**src/rtl/mult_acc_drain.sv**
```systemverilog
// Product accumulator: buffers signed products in a small FIFO, sums groups of
// acc_len sign-extended products and presents each sum under a valid/ready hold.
`ifndef MAX_PRECISION
`define MAX_PRECISION 32
`endif

module mult_acc_drain #(
    parameter int FIFO_DEPTH = 4,
    parameter int ACC_GUARD  = 8
) (
    input  logic                                    clk,
    input  logic                                    rst_n,
    input  logic                                    en,
    input  logic [5:0]                              precision,
    input  logic [2*`MAX_PRECISION-1:0]             prod_in,
    input  logic                                    prod_valid,
    input  logic [7:0]                              acc_len,
    output logic                                    stall,
    output logic [2*`MAX_PRECISION+ACC_GUARD-1:0]   out_sum,
    output logic                                    out_valid,
    input  logic                                    out_ready,
    output logic                                    ovf_err
);

    localparam int P2 = 2 * `MAX_PRECISION;
    localparam int AW = P2 + ACC_GUARD;
    localparam int PW = (FIFO_DEPTH > 1) ? $clog2(FIFO_DEPTH) : 1;

    // state | meaning
    // IDLE  | waiting for the first product of a group
    // ACCUM | summing products until the latched length is reached
    // HOLD  | out_sum presented with out_valid, waiting for out_ready
    typedef enum logic [1:0] {
        IDLE  = 2'd0,
        ACCUM = 2'd1,
        HOLD  = 2'd2
    } state_t;

    state_t          state_q, state_d;
    logic [P2-1:0]   mem_q [FIFO_DEPTH];
    logic [PW-1:0]   rd_ptr_q, wr_ptr_q;
    logic [PW:0]     count_q, count_d;
    logic [AW-1:0]   acc_q, acc_d;
    logic [AW-1:0]   sum_q, sum_d;
    logic [AW-1:0]   acc_plus;
    logic [7:0]      cnt_q, cnt_d;
    logic [7:0]      len_q, len_d;
    logic [7:0]      len_new;
    logic            valid_q, valid_d;
    logic            ovf_q, ovf_d;

    logic            empty, full, pop, push, drop;
    logic [P2-1:0]   head;
    logic [7:0]      width_bits, shamt;
    logic signed [P2-1:0] head_sh;
    logic [AW-1:0]   head_ext;

    assign empty = (count_q == '0);
    assign full  = (count_q == (PW+1)'(FIFO_DEPTH));
    assign pop   = en && !empty && ((state_q == IDLE) || (state_q == ACCUM));
    assign push  = en && prod_valid && (!full || pop);
    assign drop  = en && prod_valid && full && !pop;
    assign stall = rst_n && (count_q >= (PW+1)'(FIFO_DEPTH - 1));

    // Sign bit sits at 2*precision-1; shift it to the top, then arithmetic-shift back.
    always_comb begin
        head       = mem_q[rd_ptr_q];
        width_bits = 8'(P2);
        case (precision)
            6'd4, 6'd8, 6'd16, 6'd32: begin
                if ({2'b00, precision} <= 8'(`MAX_PRECISION))
                    width_bits = {1'b0, precision, 1'b0};
            end
            default: width_bits = 8'(P2);
        endcase
        shamt    = 8'(P2) - width_bits;
        head_sh  = $signed(head << shamt) >>> shamt;
        head_ext = {{ACC_GUARD{head_sh[P2-1]}}, head_sh};
    end

    always_comb begin
        state_d  = state_q;
        acc_d    = acc_q;
        sum_d    = sum_q;
        cnt_d    = cnt_q;
        len_d    = len_q;
        ovf_d    = ovf_q || drop;
        count_d  = count_q + {{PW{1'b0}}, push} - {{PW{1'b0}}, pop};
        acc_plus = acc_q + head_ext;
        len_new  = (acc_len == 8'd0) ? 8'd1 : acc_len;
        if (en) begin
            case (state_q)
                IDLE: begin
                    if (pop) begin
                        len_d = len_new;
                        acc_d = head_ext;
                        cnt_d = 8'd1;
                        if (len_new == 8'd1) begin
                            state_d = HOLD;
                            sum_d   = head_ext;
                        end else begin
                            state_d = ACCUM;
                        end
                    end
                end
                ACCUM: begin
                    if (pop) begin
                        acc_d = acc_plus;
                        cnt_d = cnt_q + 8'd1;
                        if (({1'b0, cnt_q} + 9'd1) == {1'b0, len_q}) begin
                            state_d = HOLD;
                            sum_d   = acc_plus;
                        end
                    end
                end
                HOLD: begin
                    if (out_ready)
                        state_d = IDLE;
                end
                default: state_d = IDLE;
            endcase
        end
        valid_d = (state_d == HOLD);
    end

    always_ff @(posedge clk or negedge rst_n) begin
        if (!rst_n) begin
            state_q  <= IDLE;
            acc_q    <= '0;
            sum_q    <= '0;
            cnt_q    <= '0;
            len_q    <= 8'd1;
            valid_q  <= 1'b0;
            ovf_q    <= 1'b0;
            count_q  <= '0;
            rd_ptr_q <= '0;
            wr_ptr_q <= '0;
            for (int i = 0; i < FIFO_DEPTH; i++)
                mem_q[i] <= '0;
        end else begin
            state_q <= state_d;
            acc_q   <= acc_d;
            sum_q   <= sum_d;
            cnt_q   <= cnt_d;
            len_q   <= len_d;
            valid_q <= valid_d;
            ovf_q   <= ovf_d;
            count_q <= count_d;
            if (push) begin
                mem_q[wr_ptr_q] <= prod_in;
                wr_ptr_q        <= wr_ptr_q + PW'(1);
            end
            if (pop)
                rd_ptr_q <= rd_ptr_q + PW'(1);
        end
    end

    assign out_sum   = sum_q;
    assign out_valid = valid_q;
    assign ovf_err   = ovf_q;

endmodule
```
**config.mk**
```make
export PLATFORM = asap7
export DESIGN_NAME = mult_acc_drain
export DESIGN_NICKNAME = d
export VERILOG_FILES = /design/src/rtl/mult_acc_drain.sv
export SDC_FILE = /design/constraint.sdc
export NUM_CORES = 1
export LEC_CHECK = 0
export ABC_AREA = 1
export BUFFER_PORTS_ARGS = -buffer_cell BUFx2_ASAP7_75t_R
export CAP_MARGIN = 20
export CORE_MARGIN = 1
export CORE_UTILIZATION = 35
export CORNER = TC
export CTS_BUF_LIST = BUFx8_ASAP7_75t_R
export DETAILED_ROUTE_END_ITERATION = 7
export RECOVER_POWER = 50
export SLEW_MARGIN = 20
export SYNTH_ARGS = -nofsm -noshare
export SYNTH_HDL_FRONTEND = slang
export SYNTH_SLANG_ARGS = --single-unit
```
**constraint.sdc**
```tcl
# times in ps, capacitances in fF
create_clock -name clk -period 670 [get_ports clk]
set_input_delay 67 -clock clk [delete_from_list [all_inputs] [get_ports clk]]
set_output_delay 67 -clock clk [all_outputs]
set_load 5 [all_outputs]
```
# Word level (Yosys, flattened, before mapping)
# Cells that the tools add are included.
dict set report word_totals {
  register_bits 427
  latch_bits 0
  ramBits 0
  rom_bits 0
  in_bits 83
  n_memories 0
}
dict set report classes {
  addsub 8
  mul 0
  div 0
  n_lt_le_gt_ge 5
  n_eq_ne 14
  shifts 2
  mux 27
  bitwise 2
  n_reduce_logical 22
}
# op count
set ops {}
lappend ops {{two-way mux 72 bit} 6}
lappend ops {{case mux 72 bit (2 select lines)} 2}
lappend ops {{bitwise mux 256 bit} 1}
lappend ops {{two-way mux 64 bit} 3}
lappend ops {{binary-select mux 64 bit (select 2 bit)} 1}
lappend ops {{demux 64 bit (select 2 bit)} 1}
lappend ops {{adder 72 bit} 1}
lappend ops {{<< shifter 64 x 8 -> 64 bit} 1}
lappend ops {{>>> shifter 64 x 8 -> 64 bit} 1}
lappend ops {{two-way mux 8 bit} 4}
lappend ops {{case mux 8 bit (2 select lines)} 1}
lappend ops {{two-way mux 2 bit} 6}
lappend ops {{adder 8 x 1 -> 9 bit (second input constant)} 1}
lappend ops {{== test 9 x 8 -> 1 bit} 1}
lappend ops {{adder 8 x 1 -> 8 bit (second input constant)} 1}
lappend ops {{== test 8 x 1 -> 1 bit (second input constant)} 1}
lappend ops {{logical AND 1 bit} 8}
lappend ops {{logical NOT 8 bit} 1}
lappend ops {{subtractor 7 x 8 -> 8 bit (first input constant)} 1}
lappend ops {{two-way mux 7 bit} 1}
lappend ops {{== test 6 x 3 -> 1 bit (second input constant)} 1}
lappend ops {{== test 6 x 4 -> 1 bit (second input constant)} 1}
lappend ops {{== test 6 x 5 -> 1 bit (second input constant)} 1}
lappend ops {{== test 6 bit (second input constant)} 1}
lappend ops {{23 further kinds} 33}

# Depth between registers and ports, before layout
# Gate-level depths: netlist (run 1).
dict set report depth {
  ltp_word 10
  depth_mapped 25
  ltp_nobuf 24
}

# Worst setup path before layout (run 1)
# Ideal clock, no wire load.
dict set report synth_timing {
  kind {reg-to-reg}
  start {reg rd_ptr_q[0]}
  end {reg sum_q[39] (netlist: out_sum[39])}
  setup_ps 25.5
  arrival_ps 537.5
  path_slack_ps 107.0
  stages_incl_launch_ff 22
  n_path_buf 2
  path_cell_list {DFFASRHQNx1 -> BUFx3 -> BUFx2 -> OAI21x1 -> NOR2x1 -> NOR2x1 -> AOI21x1 -> AOI21x1 -> OAI21x1 -> AO21x1 -> NAND3x1 -> NAND2x1 -> INVx1 -> NOR2x1 -> NAND2x1 -> NOR3x1 -> NAND2x1 -> AOI21x1 -> NOR2x1 -> XOR2x2 -> OA21x2 -> AOI21x1}
}
dict set report synth_via {
  elab_chain_cells 10
}
# item line_no
set synth_lines {}
lappend synth_lines {{start: declaration} 41} ;# logic [PW-1:0] rd_ptr_q, wr_ptr_q;
lappend synth_lines {{start signal: assignment} 154} ;# rd_ptr_q <= rd_ptr_q + PW'(1);
lappend synth_lines {{inverter 2 -> 3 bit (implied by the code) (*)} 67} ;# head = mem_q[rd_ptr_q];
lappend synth_lines {{binary-select mux 64 bit (select 2 bit) (*)} 67}
lappend synth_lines {{two-way mux 64 bit (implied by the code) (*) (2 in a row)} 67}
lappend synth_lines {{<< shifter 64 x 8 -> 64 bit (*)} 77} ;# head_sh = $signed(head << shamt) >>> shamt;
lappend synth_lines {{>>> shifter 64 x 8 -> 64 bit (*)} 77}
lappend synth_lines {{adder 72 bit} 89} ;# acc_plus = acc_q + head_ext;
lappend synth_lines {{two-way mux 72 bit} 110} ;# if (({1'b0, cnt_q} + 9'd1) == {1'b0, len_q}) begin
lappend synth_lines {{two-way mux 72 bit} 107} ;# if (pop) begin
lappend synth_lines {{case mux 72 bit (2 select lines) (*)} 92} ;# case (state_q)
lappend synth_lines {{end signal: assignment} 143} ;# sum_q <= sum_d;
lappend synth_lines {{end: declaration} 44} ;# logic [AW-1:0] sum_q, sum_d;
# Every way passes the cells marked *; elsewhere a longest branch is shown, timed or not. The select of a mux whose other input is x is not followed.
# A chain may end at the register's enable or synchronous reset.

# Final worst setup path (run 1)
dict set report layout_timing {
  start {reg rd_ptr_q[0]}
  end {reg acc_q[55]}
}
dict set report layout_via {
  elab_chain_cells 9
}
# item line_no
set layout_lines {}
lappend layout_lines {{inverter 2 -> 3 bit (implied by the code) (*)} 67}
lappend layout_lines {{binary-select mux 64 bit (select 2 bit) (*)} 67}
lappend layout_lines {{two-way mux 64 bit (implied by the code) (*) (2 in a row)} 67}
lappend layout_lines {{<< shifter 64 x 8 -> 64 bit (*)} 77}
lappend layout_lines {{>>> shifter 64 x 8 -> 64 bit (*)} 77}
lappend layout_lines {{adder 72 bit} 89}
lappend layout_lines {{two-way mux 72 bit} 107}
lappend layout_lines {{case mux 72 bit (2 select lines) (*)} 92}
lappend layout_lines {{end signal: assignment} 129} ;# acc_q <= '0;
lappend layout_lines {{end signal: assignment} 142} ;# acc_q <= acc_d;
lappend layout_lines {{end: declaration} 43} ;# logic [AW-1:0] acc_q, acc_d;
# Marked as above.

==> qor.txt, run 1 <==
WL/cell = 2.422 µm
Post-Route WL = 10.97 mm
Ant. Diodes = 0
Crit path from = rd_ptr_q[0]
Most used cell, CP = AOI21x1
CTS tree = built
Fin util = 40.86%
Clock Sinks = 427
Area of the multi-input gates = 246.8 µm²
Worst Setup Start Kind = flip-flop
YS warnings = 1
# DRC = 0
Die W = 37.29 µm
Synth area leaders = DFFASRHQNx1, NOR2x1, AO21x1
Fraction of layout cells with a size suffix above 1 = 21.48%
Crit. End Element = flip-flop
Total Routing Usage GR = 9.359%
Final Wtd Congestion = 0.6085
Routed Antenna Nets = 0
Grt total ovfl = 0
Tcrit/Tclk final = 100.7%
Top Family by Delay on Critical Path = compound AO/OA/AOI/OAI gates
Synth unique cells = 39
Fraction of registers with async set or reset after synthesis = 100.0%
Initial core utilization = 35.22%
Die area = 1390 µm²
DP Worst Slack = 20.86 ps
Area share of the largest cell type after synthesis = 37.14%
Min-Delay Path Class = primary input to flip-flop
Site row count = 130
Final #Nets = 4245
Final Max Slew Viols = 197
Final setup violation count = 2
Via Count = 31830
Worst hold path startpoint = prod_valid
Max FO, Critical Path = 69
Avg Cell Area, Syn = 0.1279 µm²
Root Driver = BUFx8
Max clock buf depth = 3
Failing checks = capacitance limit, slew limit, setup timing
DRT iter0 DRCs = 666
Top sig layer = M6
Vias in the first global route = 27890
Crit path max-delay cell type = DFFASRHQNx1
Num CTS Buffers = 55
Core Box Area = 1238 µm²
Dominant synthesized flop cell = DFFASRHQNx1
H-tree depth = 2
Syn Inst Count = 3408
DPL Wire Length = 8.113 mm
Worst path max stage delay = 59 ps
Hold Worst Slack = 11.75 ps
Setup ws final = -4.860 ps
M3 wire length = 5.150 mm
Post-synthesis sequential area ratio = 37.14%
Reg-to-Reg Start = rd_ptr_q[0]
Setup_tns = -7.659 ps
DR pass1 iterations = 5
Mapped Area = 435.9 µm²
Port bufs = 157
Worst skew pair latency = 98 ps
Max Clk Rate = 1482 MHz
Global-route wire length before repair = 16.42 mm
Critical path class = flip-flop to flip-flop
Area growth syn-to-layout = 16.03%
Commonest cells after routing, fill and taps aside = NOR2x1, AO21x1, DFFASRHQNx1, TIEHIx1, INVx1
Vias per cell = 7.028
Buf/Inv on CP = 7
Min Tclk post-route = 674.9 ps
Die height = 37.29 µm
FILL cells = 6315
Max-Cap Viols = 1
Outcome = finished with violations
Final Hold Vio Count = 0
Crit path required time = 740 ps
Crit-path cells = BUFx6f, INVx4, BUFx16f, AO21x1, AO21x1, AOI21x1, OAI21x1, BUFx10, BUFx12f, NAND2x2, XOR2x2, AND2x4, AND2x2, INVx1, OR2x2, AOI21x1, BUFx3, OAI21x1, NAND2x1, XNOR2x1, AOI21x1, AOI21x1
Worst-path clk slew = 16 ps
Yosys reg bits = 427
Largest net degree at the start of global routing = 107
Layout Skew = 9.103 ps
Relative max-transition margin = -69.03%
Most common cell after layout, fill and taps aside = NOR2x1
# IOs = 158
Slew of the pin with the lowest slew margin = 540.9 ps
DRT M2 WL = 4.532 mm
Arrival @ worst endpoint = 745 ps
Post-synth top area cell = DFFASRHQNx1
M4 WL post-DR = 1.067 mm
Reg area = 161.9 µm²
## sequential cells by signal, summed over array words and instances (netlist names)
register / count
state_q: 2
cnt_q: 8
len_q: 8
acc_q: 72
count_q: 3
ovf_err: 1
wr_ptr_q: 2
out_sum: 72
rd_ptr_q: 2
out_valid: 1
mem_q: 256
## synthesized netlist by cell type, types with 2 or more instances
library cell and number:
NOR2x1 655, BUFx6f 6, OR3x1 7, INVx2 2
XNOR2x1 6, AO21x1 572, AND2x2 115, NAND3x1 28
XOR2x1 3, BUFx2 137, BUFx3 21, OR2x2 13
OAI22x1 15, BUFx5 2, AO22x1 9, NAND2x1 236
NAND2x2 8, BUFx4f 4, AND3x1 38, MAJx2 11
FAx1 2, INVx1 365, OAI21x1 216, XOR2x2 81
DFFASRHQNx1 427, AOI22x1 6, NOR2x2 2, XNOR2x2 26
AOI21x1 317, OR5x1 2, NOR3x1 7, OA21x2 62
## area by class of cell
| class | count | share of cell area, % |
|---|---|---|
| inverter | 368 | 3.232 |
| tap | 326 | 1.880 |
| timing repair buffer | 439 | 7.499 |
| clock buffer | 70 | 2.422 |
| multi-input combinational | 2442 | 48.81 |
| clock inverter | 30 | 0.4584 |
| sequential | 427 | 32.01 |
| tie | 427 | 3.693 |
## logic make-up (layout without fill, tap and decap cells)
| logic type | Yosys count | after routing | synth area share [%] |
|---|---|---|---|
| buf+inv | 538 | 907 | 6.780 |
| simple gates | 1115 | 1115 | 23.13 |
| other cells | 1 | 427 | 0.01004 |
| xor+xnor | 116 | 116 | 4.298 |
| flops | 427 | 427 | 37.14 |
| compound gates | 1198 | 1198 | 28.22 |
| fa+ha+maj | 13 | 13 | 0.4248 |
## worst min-delay path: cells and delay by family
family,cells,cell delay (ps)
buffers and inverters,1,18
adders and majority gates,1,17
and+or+nand+nor,1,17
## final timing paths
kind                              end  slack [ps]  cells after the start
max reg2reg                 acc_q[55]          -5                     22
min                        count_q[1]          12                      3
min in group asynchronous   acc_q[23]          43                      4
min reg2reg                  len_q[0]          63                      1
max                         acc_q[55]          -5                     22
max in group asynchronous   mem_q[44]         322                      5
## timing repair
action,in CTS,in global routing
setup endpoints to repair,0,77
endpoints found under the hold margin,322,0
hold buffers,76,0
resized for setup,0,73
setup buffers,0,28
## routing by layer
metal / global-route usage, % / vias up
M6: 0 / 0
M4: 2.327 / 196
M3: 17.96 / 1605
M2: 24.10 / 17900
M7: 0 / -
M5: 1.480 / 4
M1: - / 12120
## metrics by stage
stage,std cells,cell area [µm²]
after global placement,4322,479.8
after global routing,4529,505.7
after floorplan,3834,454.5
after detailed placement,4322,479.8
after CTS,4498,499.9
final,4529,505.7
Power of run 1 is left out: the tool's default activity adds up to more than one toggle a clock period on the data nets, which glitch-free logic cannot reach.
==> run 2: changes to the inputs <==
--- a/config.mk
+++ b/config.mk
@@ -5,14 +5,17 @@
 export SDC_FILE = /design/constraint.sdc
 export NUM_CORES = 1
 export LEC_CHECK = 0
-export ABC_AREA = 1
+export ABC_AREA = 0
 export BUFFER_PORTS_ARGS = -buffer_cell BUFx2_ASAP7_75t_R
 export CAP_MARGIN = 20
+export CELL_PAD_IN_SITES_DETAIL_PLACEMENT = 1
+export CELL_PAD_IN_SITES_GLOBAL_PLACEMENT = 2
 export CORE_MARGIN = 1
 export CORE_UTILIZATION = 35
 export CORNER = TC
 export CTS_BUF_LIST = BUFx8_ASAP7_75t_R
 export DETAILED_ROUTE_END_ITERATION = 7
+export PLACE_DENSITY_LB_ADDON = 0.1
 export RECOVER_POWER = 50
 export SLEW_MARGIN = 20
 export SYNTH_ARGS = -nofsm -noshare
==> run 2 against run 1 <==
Net effect: the run ends with slew limit, setup timing unresolved; global-route usage increased by 1.4 points; synthesized cell count increased by 2.0%; non-clock buffer count increased by 289; maximum frequency decreased by 4.1%; routed wire length increased by 21%; clock skew increased by 0.33 ps; utilization increased by 1.6 points; register-to-register slack got worse by 29 ps; first-iteration DRC count increased by 0.45%; area after synthesis increased by 3.7%; flip-flop and latch count unchanged; die area increased by 3.5%; critical path type unchanged; critical endpoint is now acc_q[70]; highest routed layer is now M5.
==> qor.txt, run 2 <==
YS warnings = 1 (unchanged)
WL/cell = 2.735 µm (was 2.422 µm)
Max FO, Critical Path = 80 (was 69)
Largest Register = mem_q (unchanged)
Crit. End Element = flip-flop (unchanged)
Failing checks = slew limit, setup timing (was capacitance limit, slew limit, setup timing)
Routed Antenna Nets = 0 (unchanged)
Worst-path clk slew = 16 ps (about the same)
Port bufs = 157 (unchanged)
Die height = 37.93 µm (was 37.29 µm)
Final #Nets = 4542 (was 4245)
Num CTS Buffers = 58 (was 55)
Relative max-transition margin = -33.80% (was -69.03%)
Post-Route WL = 13.22 mm (was 10.97 mm)
Crit path required time = 757 ps (was 740 ps)
CTS tree = built (unchanged)
Global-route wire length before repair = 19.41 mm (was 16.42 mm)
H-tree depth = 2 (unchanged)
Setup_tns = -750.2 ps (was -7.659 ps)
Final Hold Vio Count = 0 (unchanged)
Synth area leaders = DFFASRHQNx1, AO21x1, XNOR2x2 (was DFFASRHQNx1, NOR2x1, AO21x1)
Vias in the first global route = 32120 (was 27890)
Crit path from = rd_ptr_q[0] (unchanged)
Reg-to-Reg Start = rd_ptr_q[0] (unchanged)
Clock Sinks = 427 (unchanged)
Final setup violation count = 49 (was 2)
Worst hold path startpoint = prod_in[13] (was prod_valid)
Layout Skew = 9.430 ps (was 9.103 ps)
Most common cell after layout, fill and taps aside = AO21x1 (was NOR2x1)
Synth unique cells = 51 (was 39)
Largest net degree at the start of global routing = 104 (was 107)
Setup ws final = -33.47 ps (was -4.860 ps)
Die W = 37.93 µm (was 37.29 µm)
Post-synth top area cell = DFFASRHQNx1 (unchanged)
Area growth syn-to-layout = 20.15% (was 16.03%)
Root Driver = BUFx8 (unchanged)
Max Clk Rate = 1422 MHz (was 1482 MHz)
Yosys reg bits = 427 (unchanged)
Tcrit/Tclk final = 105.0% (was 100.7%)
Worst Hold Depth = 3 (unchanged)
Core Box Area = 1278 µm² (was 1238 µm²)
Ant. Diodes = 0 (unchanged)
Final instance area = 543.0 µm² (was 505.7 µm²)
Min-Delay Path Class = primary input to flip-flop (unchanged)
Total Routing Usage GR = 10.80% (was 9.359%)
DR pass1 iterations = 4 (was 5)
Final Wtd Congestion = 0.6082 (was 0.6085)
RSZ-0062 raised after global routing = true
# DRC = 0 (unchanged)
Worst reg-to-reg path cell count = 17 (was 22)
Site row count = 132 (was 130)
Max clock buf depth = 3 (unchanged)
Grt total ovfl = 0 (unchanged)
Most frequent cell after synthesis = AO21x1 (was NOR2x1)
Commonest cells after routing, fill and taps aside = AO21x1, DFFASRHQNx1, TIEHIx1, BUFx3, INVx1 (was NOR2x1, AO21x1, DFFASRHQNx1, TIEHIx1, INVx1)
Fraction of registers with async set or reset after synthesis = 100.0% (unchanged)
Fraction of layout cells with a size suffix above 1 = 39.60% (was 21.48%)
Critical path class = flip-flop to flip-flop (unchanged)
Outcome = finished with violations (unchanged)
Post-synthesis sequential area ratio = 35.82% (was 37.14%)
Die area = 1439 µm² (was 1390 µm²)
Area share of the largest cell type after synthesis = 35.82% (was 37.14%)
Syn Inst Count = 3475 (was 3408)
Final Max Slew Viols = 292 (was 197)
Min Tclk post-route = 703.5 ps (was 674.9 ps)
Avg Cell Area, Syn = 0.1301 µm² (was 0.1279 µm²)
# IOs = 158 (unchanged)
Max reg flops = 256 (unchanged)
Worst skew pair latency = 99 ps (was 98 ps)
Hold Worst Slack = 11.40 ps (was 11.75 ps)
Arrival @ worst endpoint = 791 ps (was 745 ps)
Vias per cell = 7.377 (was 7.028)
Dominant synthesized flop cell = DFFASRHQNx1 (unchanged)
DRT iter0 DRCs = 669 (was 666)
Commonest cells in the netlist = AO21x1, DFFASRHQNx1, INVx1, NOR2x1, AND2x2 (was NOR2x1, AO21x1, DFFASRHQNx1, INVx1, AOI21x1)
Worst Setup Start Kind = flip-flop (unchanged)
Via Count = 35660 (was 31830)
DPL Wire Length = 9.712 mm (was 8.113 mm)
DP Area = 512.8 µm² (was 479.8 µm²)
Initial core utilization = 35.37% (was 35.22%)
Slew of the pin with the lowest slew margin = 428.2 ps (was 540.9 ps)
Mapped Area = 451.9 µm² (was 435.9 µm²)
Max-Cap Viols = 0 (was 1)
[run 2: final timing paths]
kind,slack (ps),endpoint
min in group asynchronous,35,mem_q[202]
hold reg to reg,60,ovf_err
max in group asynchronous,378,len_q[0]
setup reg to reg,-33,acc_q[70]
hold / removal,11,mem_q[205]
setup / recovery,-33,acc_q[70]
[run 2: per-stage QoR]
step,setup WS [ps],util (%),cells
5_1_grt,-50.94,42.49,4834
3_3_place_gp,-20.36,40.13,4571
2_1_floorplan,-12.05,-,3901
3_5_place_dp,-20.35,40.13,4571
4_1_cts,-8.215,42.11,4798
6_report,-33.47,42.49,4834
[run 2: repair_timing]
item / 4_1_cts / 5_1_grt
setup buffers: 22 / 31
hold buffers: 95 / 0
setup endpoints to repair: 30 / 67
cloned: 4 / 3
resized for setup: 37 / 36
pin swaps: 32 / 45
hold endpoints to repair: 278 / 0
[run 2: worst max-delay path, stage by stage, from the launching register on]
cell	delay [ps]
DFFASRHQNx1	72
BUFx6f	33
BUFx16f	26
OA211x2	63
OR3x1	30
OA211x2	48
XNOR2x2	35
OR4x1	16
AND3x2	33
OR2x2	26
OR2x2	25
NOR3x1	16
AO21x1	31
AO221x2	38
AO21x2	26
OR5x1	36
OA211x2	38
OA211x2	37
[run 2: cells by family (layout without fill, tap and decap cells)]
logic type,Yosys count,count (layout),synth area share (%)
flip-flops,427,427,35.82
AO/OA/AOI/OAI,1069,1069,25.23
adder cells (fa/ha/maj),45,45,1.339
buffers and inverters,560,1162,7.185
XOR/XNOR,201,201,7.133
other,1,427,0.009678
AND/OR/NAND/NOR,1172,1172,23.28
[run 2: cell type report]
cell class / count / area, µm²
clock inverter: 34 / 2.085
tie: 427 / 18.68
timing repair buffer: 728 / 64.74
multi-input combinational: 2487 / 259.0
clock buffer: 72 / 12.60
tap: 331 / 9.652
inverter: 328 / 14.36
sequential: 427 / 161.9
fill: 8430 / 734.9
[run 2: metal layers]
metal / routed length, µm / up-vias / share of wire (%) / GRT usage (%)
M1: - / 13320 / - / -
M2: 6017 / 20820 / 46 / 28.27
M6: 0 / 0 / 0 / 0
M3: 6208 / 1331 / 47 / 21.25
M7: 0 / - / 0 / 0
M5: 196 / 0 / 1.5 / 1.346
M4: 801 / 186 / 6.1 / 1.884
Power of run 2 is left out for the same reason.
==> run 3: changes to the inputs <==
--- a/config.mk
+++ b/config.mk
@@ -17,6 +17,7 @@
 export DETAILED_ROUTE_END_ITERATION = 7
 export PLACE_DENSITY_LB_ADDON = 0.1
 export RECOVER_POWER = 50
+export SETUP_SLACK_MARGIN = 2.0
 export SLEW_MARGIN = 20
 export SYNTH_ARGS = -nofsm -noshare
 export SYNTH_HDL_FRONTEND = slang
==> run 3 against run 2 <==
Net effect: the run ends with capacitance limit, slew limit, setup timing unresolved; clock skew fell by 0.21 ps; flip-flop and latch count did not move; non-clock buffer count decreased by 44; critical path type unchanged; largest cell class unchanged.
==> qor.txt, run 3 (synthesis results as in run 2) <==
Port bufs = 157 (unchanged)
Final Wtd Congestion = 0.5917 (was 0.6082)
Min Tclk post-route = 685.7 ps (was 703.5 ps)
Num CTS Buffers = 57 (was 58)
Failing checks = capacitance limit, slew limit, setup timing (was slew limit, setup timing)
DRT iter0 DRCs = 646 (was 669)
Tcrit/Tclk final = 102.3% (was 105.0%)
Reg-to-Reg Start = rd_ptr_q[0] (unchanged)
Worst Hold Depth = 3 (unchanged)
Min-Delay Path Class = primary input to flip-flop (unchanged)
Grt total ovfl = 0 (unchanged)
Crit path required time = 756 ps (was 757 ps)
RSZ-0062 raised after global routing = true (unchanged)
Global-route wire length before repair = 19.43 mm (was 19.41 mm)
Max FO, Critical Path = 6 (was 80)
Max-Cap Viols = 1 (was 0)
Routed Antenna Nets = 0 (unchanged)
Worst path max stage delay = 65 ps (was 72 ps)
Worst skew pair latency = 99 ps (about the same)
Final setup violation count = 10 (was 49)
# IOs = 158 (unchanged)
Setup ws final = -15.71 ps (was -33.47 ps)
Core Box Area = 1278 µm² (unchanged)
DP Area = 511.9 µm² (was 512.8 µm²)
Fraction of layout cells with a size suffix above 1 = 38.79% (was 39.60%)
Final Max Slew Viols = 202 (was 292)
Layout Skew = 9.216 ps (was 9.430 ps)
End point of the worst hold path = mem_q[126] (was mem_q[205])
R2R setup slack = -16 ps (was -33 ps)
Crit. End Element = flip-flop (unchanged)
Via Count = 35410 (was 35660)
Buf/Inv on CP = 4 (was 2)
Final #Nets = 4497 (was 4542)
Slew of the pin with the lowest slew margin = 568.7 ps (was 428.2 ps)
Max reg flops = 256 (unchanged)
Largest net degree at the start of global routing = 108 (was 104)
DPL Wire Length = 10.03 mm (was 9.712 mm)
Commonest cells after routing, fill and taps aside = AO21x1, DFFASRHQNx1, TIEHIx1, BUFx3, INVx1 (unchanged)
Root Driver = BUFx8 (unchanged)
Clock Sinks = 427 (unchanged)
Final Hold Vio Count = 0 (unchanged)
Area growth syn-to-layout = 19.26% (was 20.15%)
Die height = 37.93 µm (unchanged)
Initial core utilization = 35.37% (unchanged)
Vias in the first global route = 31520 (was 32120)
Total Routing Usage GR = 10.87% (was 10.80%)
Vias per cell = 7.399 (was 7.377)
Arrival @ worst endpoint = 772 ps (was 791 ps)
WL/cell = 2.783 µm (was 2.735 µm)
Worst-path clk slew = 15 ps (was 16 ps)
Top Family by Delay on Critical Path = compound AO/OA/AOI/OAI gates (unchanged)
Worst hold path startpoint = prod_in[62] (was prod_in[13])
Ant. Diodes = 0 (unchanged)
Most used cell, CP = OA211x2 (unchanged)
R2r endpoint = acc_q[70] (unchanged)
Relative max-transition margin = -77.73% (was -33.80%)
Die area = 1439 µm² (unchanged)
Area of the multi-input gates = 258.5 µm² (was 259.0 µm²)
# DRC = 0 (unchanged)
Outcome = finished with violations (unchanged)
Worst Setup Start Kind = flip-flop (unchanged)
Critical path class = flip-flop to flip-flop (unchanged)
DR pass1 iterations = 4 (unchanged)
H-tree depth = 2 (unchanged)
Max clock buf depth = 3 (unchanged)
Die W = 37.93 µm (unchanged)
Crit path max-delay cell type = DFFASRHQNx1 (unchanged)
Worst reg-to-reg path cell count = 20 (was 17)
FILL cells = 8407 (was 8430)
Largest Register = mem_q (unchanged)
Reg area = 161.9 µm² (unchanged)
Final instance area = 539.0 µm² (was 543.0 µm²)
Site row count = 132 (unchanged)
CTS tree = built (unchanged)
Post-Route WL = 13.32 mm (was 13.22 mm)
Max Clk Rate = 1458 MHz (was 1422 MHz)
Crit-path cells = BUFx3, BUFx6f, BUFx6f, OA211x2, AO21x2, FAx1, INVx1, MAJx2, OA211x2, OA31x2, AO21x1, AND4x2, OA21x2, OR3x1, AO21x1, AO221x2, AO21x2, OR5x1, OA211x2, OA211x2 (was BUFx6f, BUFx16f, OA211x2, OR3x1, OA211x2, XNOR2x2, OR4x1, AND3x2, OR2x2, OR2x2, NOR3x1, AO21x1, AO221x2, AO21x2, OR5x1, OA211x2, OA211x2)
Most common cell after layout, fill and taps aside = AO21x1 (unchanged)
[run 3: worst max-delay path by stage]
stage | from | endpoint | slack [ps] | cells past startpoint
4_1_cts | rd_ptr_q[0] | acc_q[70] | -16 | 20
2_1_floorplan | rd_ptr_q[0] | acc_q[70] | -12 | 21
3_3_place_gp | precision[1] | out_sum[70] | -21 | 18
5_1_grt | rd_ptr_q[0] | out_sum[70] | -29 | 21
3_5_place_dp | precision[1] | out_sum[70] | -27 | 18
6_report | rd_ptr_q[0] | acc_q[70] | -16 | 20
[run 3: final cells by class]
| class | instances | area share (%) |
|---|---|---|
| Clock buffer | 76 | 2.467 |
| Sequential cell | 427 | 30.03 |
| Tie cell | 427 | 3.465 |
| Clock inverter | 26 | 0.3544 |
| Tap cell | 331 | 1.791 |
| Timing Repair Buffer | 684 | 11.27 |
| Multi-Input combinational cell | 2487 | 47.96 |
| Inverter | 328 | 2.664 |
[run 3: worst register-to-register path: stages (launching register included)]
cell and delay (ps):
DFFASRHQNx1 65, BUFx3 29, BUFx6f 24, BUFx6f 23, OA211x2 31, AO21x2 34, FAx1 35, INVx1 16
MAJx2 30, OA211x2 37, OA31x2 27, AO21x1 27, AND4x2 25, OA21x2 25, OR3x1 37, AO21x1 30
AO221x2 38, AO21x2 28, OR5x1 43, OA211x2 36, OA211x2 35
[run 3: repair_timing]
item	in CTS	in global routing
hold buffers	82	0
endpoints found under the setup margin	33	51
endpoints found under the hold margin	278	0
gates cloned	2	1
gates resized for setup	30	32
setup buffers	18	18
pin swaps	19	37
[run 3: layer usage]
layer	routed length, µm	global-route usage [%]
M7	0	0
M2	6198	28.99
M3	6169	21.05
M4	741	1.701
M5	207	1.382
M6	0	0
[run 3: stage by stage]
step | util, % | setup WS (ps) | cells | setup TNS (ps) | hold WS, ps
final | 42.18 | -15.71 | 4786 | -54.75 | 11.64
after global routing | 42.18 | -28.93 | 4786 | -522.3 | 0.8516
after CTS | 41.93 | -16.46 | 4766 | -31.62 | 0.04680
after detailed placement | 40.05 | -26.65 | 4563 | -181.6 | 57.35
after global placement | 40.05 | -21.22 | 4563 | -103.5 | 56.42
after floorplan | - | -12.05 | 3901 | -12.05 | 40.33
Power of run 3 is left out for the same reason.
